$ cat src/rtl/hazard_ctrl.sv
// Pipeline hazard controller: operand forwarding, load-use and MDU scoreboard stalls, branch flushes.
// Optional HAZARD_PERF_EN adds 32-bit stall/flush cycle counters (stall_cyc, flush_cyc).
module hazard_ctrl #(
  parameter int AW       = 5,
  parameter int NUM_RS   = 2,
  parameter int MAX_PEND = 4
) (
  input  logic                 clk,
  input  logic                 rst_n,
  input  logic [NUM_RS*AW-1:0] rs_d,
  input  logic [AW-1:0]        rd_d,
  input  logic                 regwrite_d,
  input  logic                 mdu_op_d,
  input  logic [NUM_RS*AW-1:0] rs_e,
  input  logic [AW-1:0]        rd_e,
  input  logic                 load_e,
  input  logic                 mdu_issue_e,
  input  logic                 pcsrc_e,
  input  logic [AW-1:0]        rd_m,
  input  logic                 regwrite_m,
  input  logic [AW-1:0]        rd_w,
  input  logic                 regwrite_w,
  input  logic                 mdu_done,
  input  logic [AW-1:0]        mdu_rd,
  output logic [NUM_RS*2-1:0]  fwd,
  output logic                 stall_f,
  output logic                 stall_d,
  output logic                 flush_d,
  output logic                 flush_e,
  output logic [3:0]           mdu_cnt
`ifdef HAZARD_PERF_EN
  ,
  output logic [31:0]          stall_cyc,
  output logic [31:0]          flush_cyc
`endif
);

  localparam int NREG = 2 ** AW;
  localparam logic [3:0] MAX_CNT = 4'(MAX_PEND);

  // Bit 0 exists only to keep indexing simple; it is held at 0 (x0 is never pending).
  logic [NREG-1:0] pend, pend_nxt, set_vec, clr_vec;
  logic [3:0]      cnt;
  logic            done_ok;
  logic [NUM_RS*2-1:0] fwd_raw;
  logic [AW-1:0]   src_e, src_d;
  logic            luh, sbh, fh, hz;

  always_comb begin
    fwd_raw = '0;
    src_e   = '0;
    for (int i = 0; i < NUM_RS; i++) begin
      src_e = rs_e[i*AW +: AW];
      if (regwrite_m && src_e != '0 && src_e == rd_m)
        fwd_raw[2*i +: 2] = 2'b10;
      else if (regwrite_w && src_e != '0 && src_e == rd_w)
        fwd_raw[2*i +: 2] = 2'b01;
    end
  end

  always_comb begin
    luh   = 1'b0;
    sbh   = 1'b0;
    src_d = '0;
    for (int i = 0; i < NUM_RS; i++) begin
      src_d = rs_d[i*AW +: AW];
      if (load_e && rd_e != '0 && src_d == rd_e) luh = 1'b1;
      if (src_d != '0 && pend[src_d])            sbh = 1'b1;
    end
    if (regwrite_d && rd_d != '0 && pend[rd_d]) sbh = 1'b1;
    fh = mdu_op_d && (cnt == MAX_CNT) && !mdu_done;
    hz = (luh || sbh || fh) && !pcsrc_e;
  end

  // Outputs are gated by rst_n so they read 0 for the whole reset interval.
  assign fwd     = rst_n ? fwd_raw : '0;
  assign stall_f = rst_n & hz;
  assign stall_d = rst_n & hz;
  assign flush_d = rst_n & pcsrc_e;
  assign flush_e = rst_n & (pcsrc_e | hz);
  assign mdu_cnt = cnt;

  // A completion with nothing outstanding (e.g. a stale one after reset) is dropped.
  assign done_ok = mdu_done && (cnt != 4'd0);

  always_comb begin
    set_vec = '0;
    clr_vec = '0;
    if (mdu_issue_e && rd_e != '0) set_vec[rd_e] = 1'b1;
    if (done_ok)                   clr_vec[mdu_rd] = 1'b1;
    pend_nxt    = (pend & ~clr_vec) | set_vec;
    pend_nxt[0] = 1'b0;
  end

  always_ff @(posedge clk or negedge rst_n) begin
    if (!rst_n) begin
      pend <= '0;
      cnt  <= 4'd0;
    end else begin
      pend <= pend_nxt;
      if (mdu_issue_e && !done_ok && cnt < MAX_CNT)
        cnt <= cnt + 4'd1;
      else if (done_ok && !mdu_issue_e)
        cnt <= cnt - 4'd1;
    end
  end

`ifdef HAZARD_PERF_EN
  always_ff @(posedge clk or negedge rst_n) begin
    if (!rst_n) begin
      stall_cyc <= '0;
      flush_cyc <= '0;
    end else begin
      if (stall_d) stall_cyc <= stall_cyc + 32'd1;
      if (flush_e) flush_cyc <= flush_cyc + 32'd1;
    end
  end
`endif

endmodule

$ cat config.mk
export PLATFORM = ihp-sg13g2
export DESIGN_NAME = hazard_ctrl
export DESIGN_NICKNAME = d
export VERILOG_FILES = /design/src/rtl/hazard_ctrl.sv
export SDC_FILE = /design/constraint.sdc
export NUM_CORES = 1
export LEC_CHECK = 0
export ABC_CLOCK_PERIOD_IN_PS = 1300
export BUFFER_PORTS_ARGS = -buffer_cell sg13g2_buf_2
export CORE_ASPECT_RATIO = 0.75
export CORE_MARGIN = 20
export CORE_UTILIZATION = 58
export CTS_CLUSTER_DIAMETER = 200
export DETAILED_ROUTE_END_ITERATION = 6
export PLACE_DENSITY = 0.88
export SLEW_MARGIN = 30
export SYNTH_ARGS = -nofsm -noshare
export SYNTH_HDL_FRONTEND = slang
export SYNTH_SLANG_ARGS = --single-unit
$ cat constraint.sdc
create_clock -name clk -period 1.3 [get_ports clk]
set_clock_uncertainty 0.15 [all_clocks]
set_input_delay 0.065 -clock clk [delete_from_list [all_inputs] [get_ports clk]]
set_output_delay 0.065 -clock clk [all_outputs]
set_load 0.02 [all_outputs]
* Word level (Yosys, flattened, before mapping) *
Cells that the tools add are included.

storage, ports and cells
  output and inout bits = 12
  input port bits = 55
  register bits after elaboration = 35
  logic and storage cells = 89

cells by class
  bitwise logic cells = 7
  add/sub/neg operators = 2
  muxes and demuxes = 24
  magnitude comparators = 8
  equal/unequal tests = 7
  reduce and logical (&&, ||, !) cells = 39

operator list
  operator                                                                             number
  32-bit two-way mux                                                                   2
  32-bit AND                                                                           1
  32-bit NOT                                                                           1
  32-bit bitwise OR                                                                    1
  5-bit equality test                                                                  6
  5-bit by 6-bit < comparator with 1-bit output, second input constant                 5
  5-bit nonzero test                                                                   6
  1-bit logical AND                                                                    25
  1-bit binary-select mux with 5-bit select                                            3
  1-bit two-way mux                                                                    12
  4-bit two-way mux                                                                    3
  1-bit demux with 5-bit select                                                        2
  5-bit by 1-bit greater-or-equal comparator with 1-bit output, second input constant  2
  4-bit by 1-bit adder with 4-bit output, second input constant                        1
  4-bit by 3-bit equality test with 1-bit output, second input constant                1
  1-bit zero test                                                                      4
  4-bit by 3-bit < comparator with 1-bit output, second input constant                 1
  2-bit two-way mux                                                                    2
  4-bit nonzero test                                                                   1
  4-bit by 1-bit subtractor with 4-bit output, second input constant                   1
  1-bit AND                                                                            3
  1-bit logical OR                                                                     2
  2-bit nonzero test                                                                   1
  1-bit bitwise OR                                                                     1

* Longest topological paths before layout *
Gate-level depths: netlist (run 1).

  depth in word-level cells = 11
  gate-level depth with buffers = 8
  depth with buffers taken out = 6

* Worst setup path after synthesis (run 1) *
OpenSTA, ideal clock, no wires.

  path type = flip-flop to output port
  from = register cnt[0], in the netlist mdu_cnt[0]
  to = output stall_f
  arrival time = 1086 ps
  path buffers = 2
  slack = -1 ps
  data required time = 1085 ps
  cell stages (with the launch flop) = 8
  path through = dfrbpq_1 -> buf_2 -> or2_1 -> nor4_1 -> or3_1 -> a221oi_1 -> a21oi_1 -> buf_1

between the ends
  word-level cells in the longest chain between the ends = 6

ends and longest elaborated chain
  element                                         line  source
  start: declaration                              43    logic [3:0] cnt;
  start signal: assignment                        102   cnt <= cnt + 4'd1;
  start signal: assignment                        104   cnt <= cnt - 4'd1;
  4-bit by 3-bit equality test with 1-bit output  71    fh = mdu_op_d && (cnt == MAX_CNT) && !mdu_done;
  1-bit logical AND (2 in a row)                  71
  1-bit logical OR                                72    hz = (luh || sbh || fh) && !pcsrc_e;
  1-bit logical AND                               72
  1-bit AND                                       -
  end: declaration                                26    output logic stall_f,

No other way between the ends.

* Final worst setup path (run 1) *
  from = register pend[30]
  to = output stall_f

between the ends
  word-level cells in the longest chain between the ends = 10
  elaborated cells on any way between the ends = 16
  classes of those cells = mux: 9; bitwise: 1; reduce/logical: 6

ends and longest elaborated chain
  element                                    line  source
  start: declaration                         42    logic [NREG-1:0] pend, pend_nxt, set_vec, clr_vec;
  start signal: assignment                   100   pend <= pend_nxt;
  1-bit binary-select mux with 5-bit select  68    if (src_d != '0 && pend[src_d]) sbh = 1'b1;
  1-bit two-way mux (implied by the code)    68
  1-bit logical AND                          68
  1-bit two-way mux (2 in a row)             68
  1-bit two-way mux *                        70    if (regwrite_d && rd_d != '0 && pend[rd_d]) sbh = 1'b1;
  1-bit logical OR * (2 in a row)            72
  1-bit logical AND *                        72
  1-bit AND *                                77    assign stall_f = rst_n & hz;

Mark *: on every way between the ends. The rest lies on a longest branch, timed or not. The select of a mux whose other input is x is not followed.

==> results.json, run 1 <==
{
  "place_ws_ns": -0.0792,
  "drt_iter0_drc": 279,
  "synth-seq-cells": 35,
  "synth_area_leaders": "dfrbpq_1, o21ai_1, mux4_1",
  "drv_cap": 0,
  "yosysTopAreaCellShare": 0.308,
  "finalSetupTns_ns": -0.772,
  "avgSynthCellArea_um2": 15.4,
  "firstDrtPassIters": 4,
  "finalPower_mw": 3.68,
  "r2r_cells": 6,
  "layout-drive-gt1-share": 0.254,
  "violations": "negative setup slack",
  "port_buffers": 66,
  "leakage_nw": 199,
  "n_antenna_cell": 0,
  "die_h_um": 125,
  "cts.sink_count": 35,
  "cts_buffers": 9,
  "crit_fanout": 4,
  "holdCritPathClass": "in -> reg",
  "grt_pass1_wl_mm": 21.3,
  "drv_fanout": 0,
  "ir_worst_vdd_mv": 6.17,
  "status": "finished with violations",
  "hold_slack_ns": 0.0210,
  "clk_latency_ns": 0.23,
  "r2r_slack_ns": 0.06,
  "clockBufferDepth": 2,
  "antenna_found_initial": 0,
  "synth_area_leader_cell": "dfrbpq_1",
  "placedCellCount": 448,
  "finalNonFillerCells": 469,
  "cp.arrival_ns": 1.35,
  "wirelength_mm": 14.2,
  "die-area_mm2": 0.0191,
  "critical_path_class": "reg -> out",
  "crit_path_max_incr_delay_ns": 0.21,
  "drt_drc_violations_left": 0,
  "initial_core_util": 0.622,
  "reg2reg_to": "pend[11]",
  "required_ns": 1.09,
  "n_tap_cell": 0,
  "grt_max_degree": 9,
  "root_buffer": "buf_4",
  "synth_cell_types": 34,
  "slew_headroom": 0.886,
  "cp-start-kind": "flip-flop",
  "crit_start": "pend[30]",
  "min_from": "mdu_rd[3]",
  "cp_slowest_cell": "dfrbpq_2",
  "final_max_slew_viol_count": 0,
  "synth-main-ff-cell": "dfrbpq_1",
  "viasPerCell": 6.72,
  "syn_area_mm2": 0.00557,
  "synth_nets": 417,
  "reg2reg_from": "mdu_cnt[2]",
  "fin_crit_ns": 1.57,
  "worst_pin_slew_ns": 0.287,
  "hold_path_depth": 4,
  "design_area_mm2": 0.00657,
  "area_growth_syn_to_layout_pct": 18.0,
  "placed_cell_area_mm2": 0.00617,
  "hold_viol": 0,
  "htreeDepth": 3,
  "setup_viol": 3,
  "rsz0062_at_grt": "yes",
  "overflow": 0,
  "ys_seq_area_frac": 0.308,
  "tritoncts": "built",
  "ant_nets": 0,
  "gp_congestion": 0.531,
  "period_share": 1.21,
  "first_global_vias": 3124,
  "dp_hpwl_mm": 11.5,
  "wl_per_cell_um": 30.3,
  "clkTransAtPathRegs_ns": 0.05,
  "p_per_area_mw_per_mm2": 560,
  "core_mm2": 0.00895,
  "num_rows": 21,
  "die_w_um": 153,
  "nets": 521,
  "synthCells": 362,
  "holdPathEnd": "pend[26]",
  "vias": 3150,
  "yosysMostFrequentCell": "o21ai_1",
  "synth_warnings": 1,
  "end_kind": "primary output",
  "io_pins": 67,
  "finalWorstSetupSlack_ns": -0.268,
  "synth_common_cells": "o21ai_1, dfrbpq_1, mux2_1, nand2_1, nor2_1",
  "crit_chain": "buf_1, o21ai_1, and4_1, nor4_1, a221oi_1, buf_2, a21oi_2, buf_8",
  "grt_use_total": 0.0983,
  "fin_util": 0.734,
  "max_freq_mhz": 638
}
[worst max-delay path: cells and delay by family, from the launching register on]
family | cells | cell delay, ns
AOI/OAI and AO/OA | 3 | 0.35
buffers and inverters | 3 | 0.32
DFF | 1 | 0.21
and+or+nand+nor | 2 | 0.23
[cell type report]
cell class	instances	area (um^2)
inverters	10	54.4
fillers	392	2380
repair buffers	124	1140
clock inverters	5	27.2
clock buffers	9	131
flip-flops and latches	35	1750
multi-input cells	286	3470
[report_power, final]
group	switching, mW	internal (mW)
combinational	0.524	0.545
clock	0.264	0.265
sequential	0.244	1.84
total	1.03	2.65
[repair_timing]
action                                  in CTS  in global routing
resized for setup                           25                 10
endpoints found under the setup margin       3                 17
hold buffers                                 4                  0
pin swaps                                    6                  3
setup buffers                                2                  1
endpoints found under the hold margin       10                  0
[kinds of logic (layout without fill, tap and decap cells)]
family	after synthesis	after routing	synth area share
AND/OR/NAND/NOR	133	133	0.222
AO/OA/AOI/OAI	89	89	0.151
multiplexers	34	34	0.157
XOR/XNOR	30	30	0.0782
flip-flops	35	35	0.308
buffers and inverters	41	148	0.0837
[cells in the final DEF (no fill, tap or decap), types with 5 or more instances in the layout]
| master | netlist | layout |
|---|---|---|
| dfrbpq_1 | 35 | 17 |
| nand2b_1 | 16 | 15 |
| buf_8 | 4 | 5 |
| nand2_1 | 21 | 18 |
| o21ai_1 | 74 | 74 |
| xnor2_1 | 16 | 16 |
| nor4_1 | 11 | 9 |
| nand4_1 | 6 | 6 |
| nor3_1 | 15 | 12 |
| xor2_1 | 14 | 14 |
| buf_4 | 4 | 9 |
| nor2_1 | 17 | 14 |
| mux4_1 | 13 | 13 |
| buf_2 | 9 | 69 |
| mux2_1 | 21 | 21 |
| nor2b_1 | 15 | 15 |
| buf_1 | 12 | 46 |
| dfrbpq_2 | 0 | 18 |
| nand3_1 | 8 | 8 |
| or2_1 | 8 | 8 |
| inv_1 | 10 | 15 |
[layer usage]
layer   wire [um]  vias up  track usage
Metal3       6400      137        0.161
Metal1          -     1552            -
Metal5         23        -            0
Metal4        780        4      0.00433
Metal2       6990     1457        0.238
[flip-flops by register name (all words and copies together), names as in the netlist]
register,cells
mdu_cnt,4
pend,31
[worst max path at each step]
stage               endpoint  slack [ns]  cells after the start
CTS                  flush_e       -0.23                      7
detailed placement   flush_e       -0.08                      8
global route         stall_f       -0.34                      8
finish               stall_f       -0.27                      8
global placement     flush_e       -0.04                      8
floorplan            stall_f        0.04                      7
(Power assumes the default switching activity.)
==> inputs of run 2 (changes only) <==
Settings changed: RECOVER_POWER set to 50.
==> run 2 against run 1 <==
Net effect:
- the flow still finishes with violations (negative setup slack)
- hold slack improved by 0.0026 ns
- clock-buffer cell count stayed put
- critical path type unchanged
- total power up 0.11%
- final area shrank 0.11%
- first-iteration DRC count rose by 2.9%
- fmax fell by 0.19%
==> results.json, run 2 (synthesis gave the netlist of run 1 again) <==
{
  "status": "finished with violations",
  "violations": "negative setup slack",
  "worst_pin_slew_ns": 0.286,
  "layout_commonest_cell": "o21ai_1",
  "clockBufferDepth": 2,
  "fin_crit_ns": 1.57,
  "cp.arrival_ns": 1.36,
  "core_mm2": 0.00895,
  "p_per_area_mw_per_mm2": 561,
  "root_buffer": "buf_4",
  "finalNonFillerCells": 469,
  "rsz0062_at_grt": "yes",
  "regMostFlops": "pend",
  "place_ws_ns": -0.0792,
  "wirelength_mm": 14.2,
  "grt_pass1_wl_mm": 21.3,
  "hold_viol": 0,
  "drv_fanout": 0,
  "port_buffers": 66,
  "layout-drive-gt1-share": 0.245,
  "die-area_mm2": 0.0191,
  "drt_iter0_drc": 287,
  "wl_metal2_mm": 7.07,
  "regArea_mm2": 0.00175,
  "nets": 521,
  "n_antenna_cell": 0,
  "vias": 3166,
  "drv_cap": 0,
  "drt_drc_violations_left": 0,
  "leakage_nw": 199,
  "num_rows": 21,
  "die_w_um": 153,
  "max_freq_mhz": 637,
  "wl_per_cell_um": 30.3,
  "antenna_found_initial": 0,
  "htreeDepth": 3,
  "area_growth_syn_to_layout_pct": 17.9,
  "slew_headroom": 0.886,
  "grt_max_degree": 9,
  "grt_use_total": 0.0983,
  "cts.sink_count": 35,
  "n_tap_cell": 0,
  "io_pins": 67,
  "cp_num_buf_inv": 3,
  "critical_path_class": "reg -> out",
  "fillers": 394,
  "initial_core_util": 0.622,
  "dp_hpwl_mm": 11.5,
  "largest_reg_flops": 31,
  "gp_congestion": 0.531,
  "finalWorstSetupSlack_ns": -0.271,
  "first_global_vias": 3124,
  "period_share": 1.21,
  "required_ns": 1.09,
  "layout_common_cells": "o21ai_1, buf_2, buf_1, mux2_1",
  "firstDrtPassIters": 4,
  "crit_path_max_incr_delay_ns": 0.21,
  "die_h_um": 125,
  "cp_slowest_cell": "dfrbpq_2",
  "cts_buffers": 9,
  "clk_latency_ns": 0.23,
  "setup_viol": 3,
  "wl_metal3_mm": 6.37,
  "final_max_slew_viol_count": 0,
  "overflow": 0,
  "ant_nets": 0,
  "wl_metal4_um": 683,
  "end_kind": "primary output",
  "cp-start-kind": "flip-flop",
  "tritoncts": "built",
  "holdCritPathClass": "in -> reg",
  "viasPerCell": 6.75,
  "path_delay_family": "compound AO/OA/AOI/OAI gates",
  "multi_input_area_mm2": 0.00347,
  "fin_util": 0.733,
  "placedCellCount": 448,
  "crit_fanout": 4,
  "crit_chain": "buf_1, o21ai_1, and4_1, nor4_1, a221oi_1, buf_2, a21oi_2, buf_8",
  "ir_worst_vdd_mv": 7.33,
  "clkTransAtPathRegs_ns": 0.05
}
==> run 2: cell types whose count changed in the layout (fill, tap and decap cells not counted) <==
cell | previous run | this run
buf_1 | 46 | 50
buf_2 | 69 | 65
==> run 2: worst paths after layout <==
check	depth (start not counted)	startpoint	endpoint	slack [ns]
max in group asynchronous	3	rst_n	pend[19]	0.55
setup reg to reg	6	mdu_cnt[2]	pend[11]	0.06
min in group asynchronous	2	rst_n	pend[14]	0.16
hold / removal	4	mdu_rd[3]	pend[26]	0.02
setup / recovery	8	pend[30]	stall_f	-0.27
hold reg to reg	2	pend[7]	pend[7]	0.17
==> run 2: metal layers <==
layer,track usage,vias up,share of wire
Metal4,0.00433,8,0.048
Metal2,0.238,1474,0.50
Metal5,0,-,0.0055
Metal1,-,1553,-
Metal3,0.161,131,0.45
==> run 2: layout make-up <==
type | count | share of cell area
inverter | 10 | 0.00829
clock buffer | 9 | 0.0199
timing repair buffer | 124 | 0.173
multi-input combinational | 286 | 0.529
clock inverter | 5 | 0.00414
sequential | 35 | 0.266
==> run 2: timing repair <==
| item | 4_1_cts | 5_1_grt |
|---|---|---|
| endpoints found under the setup margin | 3 | 17 |
| setup buffers | 2 | 1 |
| pin swaps | 6 | 3 |
| hold endpoints to repair | 10 | 0 |
| gates resized for setup | 25 | 10 |
| hold buffers | 4 | 0 |
==> run 2: stage by stage <==
stage / cell area (um^2) / hold slack (ns) / power [mW] / TNS, ns
6_report: 6570 / 0.0236 / 3.68 / -0.780
5_1_grt: 6570 / 0.0207 / 3.83 / -1.11
4_1_cts: 6500 / 0.00224 / 3.63 / -0.677
3_5_place_dp: 6170 / 0.126 / 3.05 / -0.231
3_3_place_gp: 6170 / 0.120 / 3.00 / -0.112
2_1_floorplan: 5580 / 0.0120 / 2.64 / 0
==> run 2: worst register-to-register path: stages, from the launching register on <==
cell      delay, ns
dfrbpq_1       0.26
or4_1          0.16
nand2_1        0.08
nor2_2         0.15
nand2_1        0.14
o21ai_1        0.11
o21ai_1        0.07
==> run 2: where the power goes <==
part | switching (mW) | internal, mW | total (mW)
combinational | 0.524 | 0.544 | 1.07
sequential | 0.248 | 1.84 | 2.08
clock | 0.266 | 0.265 | 0.531
total | 1.04 | 2.64 | 3.68
==> inputs of run 3 (changes only) <==
--- a/constraint.sdc
+++ b/constraint.sdc
@@ -4,2 +4,2 @@
 set_output_delay 0.065 -clock clk [all_outputs]
-set_load 0.02 [all_outputs]
+set_load 0.05 [all_outputs]
==> run 3 against run 2 <==
Net effect:
- the flow still finishes with violations (negative setup slack)
- wire length grew 6.0%
- sequential share of layout area down 0.077 points
- highest routed layer unchanged
- register-to-register slack gained 0.02 ns
- final area about the same
- clock power is 4.1% higher
- via count rose by 4.5%
- die area unchanged
- critical path depth did not move
==> results.json, run 3 (synthesis gave the netlist of run 1 again) <==
{
  "status": "finished with violations",
  "violations": "negative setup slack",
  "cts_buffers": 9,
  "die_h_um": 125,
  "ant_nets": 0,
  "end_kind": "primary output",
  "clockBufferDepth": 2,
  "crit_start": "pend[16]",
  "cts.sink_count": 35,
  "viasPerCell": 6.92,
  "dp_hpwl_mm": 11.7,
  "finalWorstSetupSlack_ns": -0.336,
  "initial_core_util": 0.622,
  "drv_fanout": 0,
  "slew_headroom": 0.879,
  "final_max_slew_viol_count": 0,
  "grt_max_degree": 9,
  "period_share": 1.26,
  "min_from": "mdu_rd[3]",
  "firstDrtPassIters": 5,
  "grt_pass1_wl_mm": 22.6,
  "drv_cap": 0,
  "holdCritPathClass": "in -> reg",
  "grt_use_total": 0.105,
  "clk_latency_ns": 0.23,
  "n_antenna_cell": 0,
  "hold_viol": 0,
  "crit_fanout": 4,
  "required_ns": 1.09,
  "vias": 3307,
  "htreeDepth": 3,
  "multi_input_area_mm2": 0.00344,
  "place_ws_ns": -0.101,
  "io_pins": 67,
  "critical_path_class": "reg -> out",
  "die-area_mm2": 0.0191,
  "p_per_area_mw_per_mm2": 580,
  "tritoncts": "built",
  "rsz0062_at_grt": "yes",
  "nets": 529,
  "core_mm2": 0.00895,
  "n_tap_cell": 0,
  "regArea_mm2": 0.00174,
  "max_freq_mhz": 611,
  "fin_crit_ns": 1.64,
  "area_growth_syn_to_layout_pct": 18.0,
  "reg2reg_from": "mdu_cnt[2]",
  "worst_pin_slew_ns": 0.305,
  "drt_iter0_drc": 346,
  "layout-drive-gt1-share": 0.222,
  "setup_viol": 3,
  "wirelength_mm": 15.1,
  "fillers": 426,
  "root_buffer": "buf_4",
  "die_w_um": 153,
  "overflow": 0,
  "layout_common_cells": "o21ai_1, buf_2, buf_1, nand2_1, mux2_1",
  "regMostFlops": "pend",
  "leakage_nw": 190,
  "layout_commonest_cell": "o21ai_1",
  "fin_util": 0.734,
  "first_global_vias": 3214,
  "clkTransAtPathRegs_ns": 0.04,
  "port_buffers": 66,
  "num_rows": 21,
  "antenna_found_initial": 0,
  "gp_congestion": 0.505,
  "cp.arrival_ns": 1.42,
  "drt_drc_violations_left": 0,
  "ir_worst_vdd_mv": 4.42,
  "cp-start-kind": "flip-flop",
  "wl_per_cell_um": 31.5,
  "hold_slack_ns": 0.0144,
  "largest_reg_flops": 31
}
==> run 3: power by group <==
group / switching (mW) / internal (mW)
logic: 0.638 / 0.556
registers: 0.230 / 1.83
clock network: 0.279 / 0.274
total: 1.15 / 2.66
==> run 3: critical path, cell delays in order (launching register included) <==
cell	delay (ns)
dfrbpq_1	0.22
mux4_1	0.21
nor2_2	0.07
nor3_2	0.05
or3_1	0.16
a221oi_1	0.15
buf_2	0.14
a21oi_2	0.10
buf_8	0.12
==> run 3: what timing repair did <==
item,4_1_cts,5_1_grt
setup buffers,1,0
hold buffers,4,0
endpoints found under the hold margin,9,0
setup endpoints to repair,3,3
gates resized for setup,20,2
cloned,0,0
pin swaps,4,3
==> run 3: through the flow <==
stage	instances	total power [mW]	TNS (ns)	cell area, um^2
final	478	3.81	-0.974	6570
after global routing	478	3.95	-1.12	6570
after CTS	478	3.77	-0.847	6600
after detailed placement	458	3.17	-0.292	6300
after global placement	458	3.11	-0.217	6300
after floorplan	362	2.76	-0.102	5650
==> run 3: worst paths after layout <==
kind                            end  cells after the start  slack (ns)
max                         stall_f                      8       -0.34
min                        pend[26]                      4        0.01
max reg2reg                pend[19]                      5        0.08
min reg2reg                pend[11]                      2        0.18
max in group asynchronous  pend[16]                      4        0.26
min in group asynchronous  pend[30]                      2        0.23
==> run 3: routing by layer <==
| layer | share of wire | vias to the layer above | wire length (um) | global-route usage |
|---|---|---|---|---|
| Metal2 | 0.48 | 1517 | 7200 | 0.266 |
| Metal3 | 0.44 | 214 | 6610 | 0.164 |
| Metal5 | 0.0074 | - | 111 | 0 |
| Metal1 | - | 1560 | - | - |
| Metal4 | 0.075 | 16 | 1130 | 0.00337 |
==> run 3: cell type report <==
type,instances,share of cell area
Inverter,10,0.00828
Multi-Input combinational cell,286,0.523
Sequential cell,35,0.265
Clock inverter,5,0.00414
Timing Repair Buffer,132,0.178
Clock buffer,10,0.0210
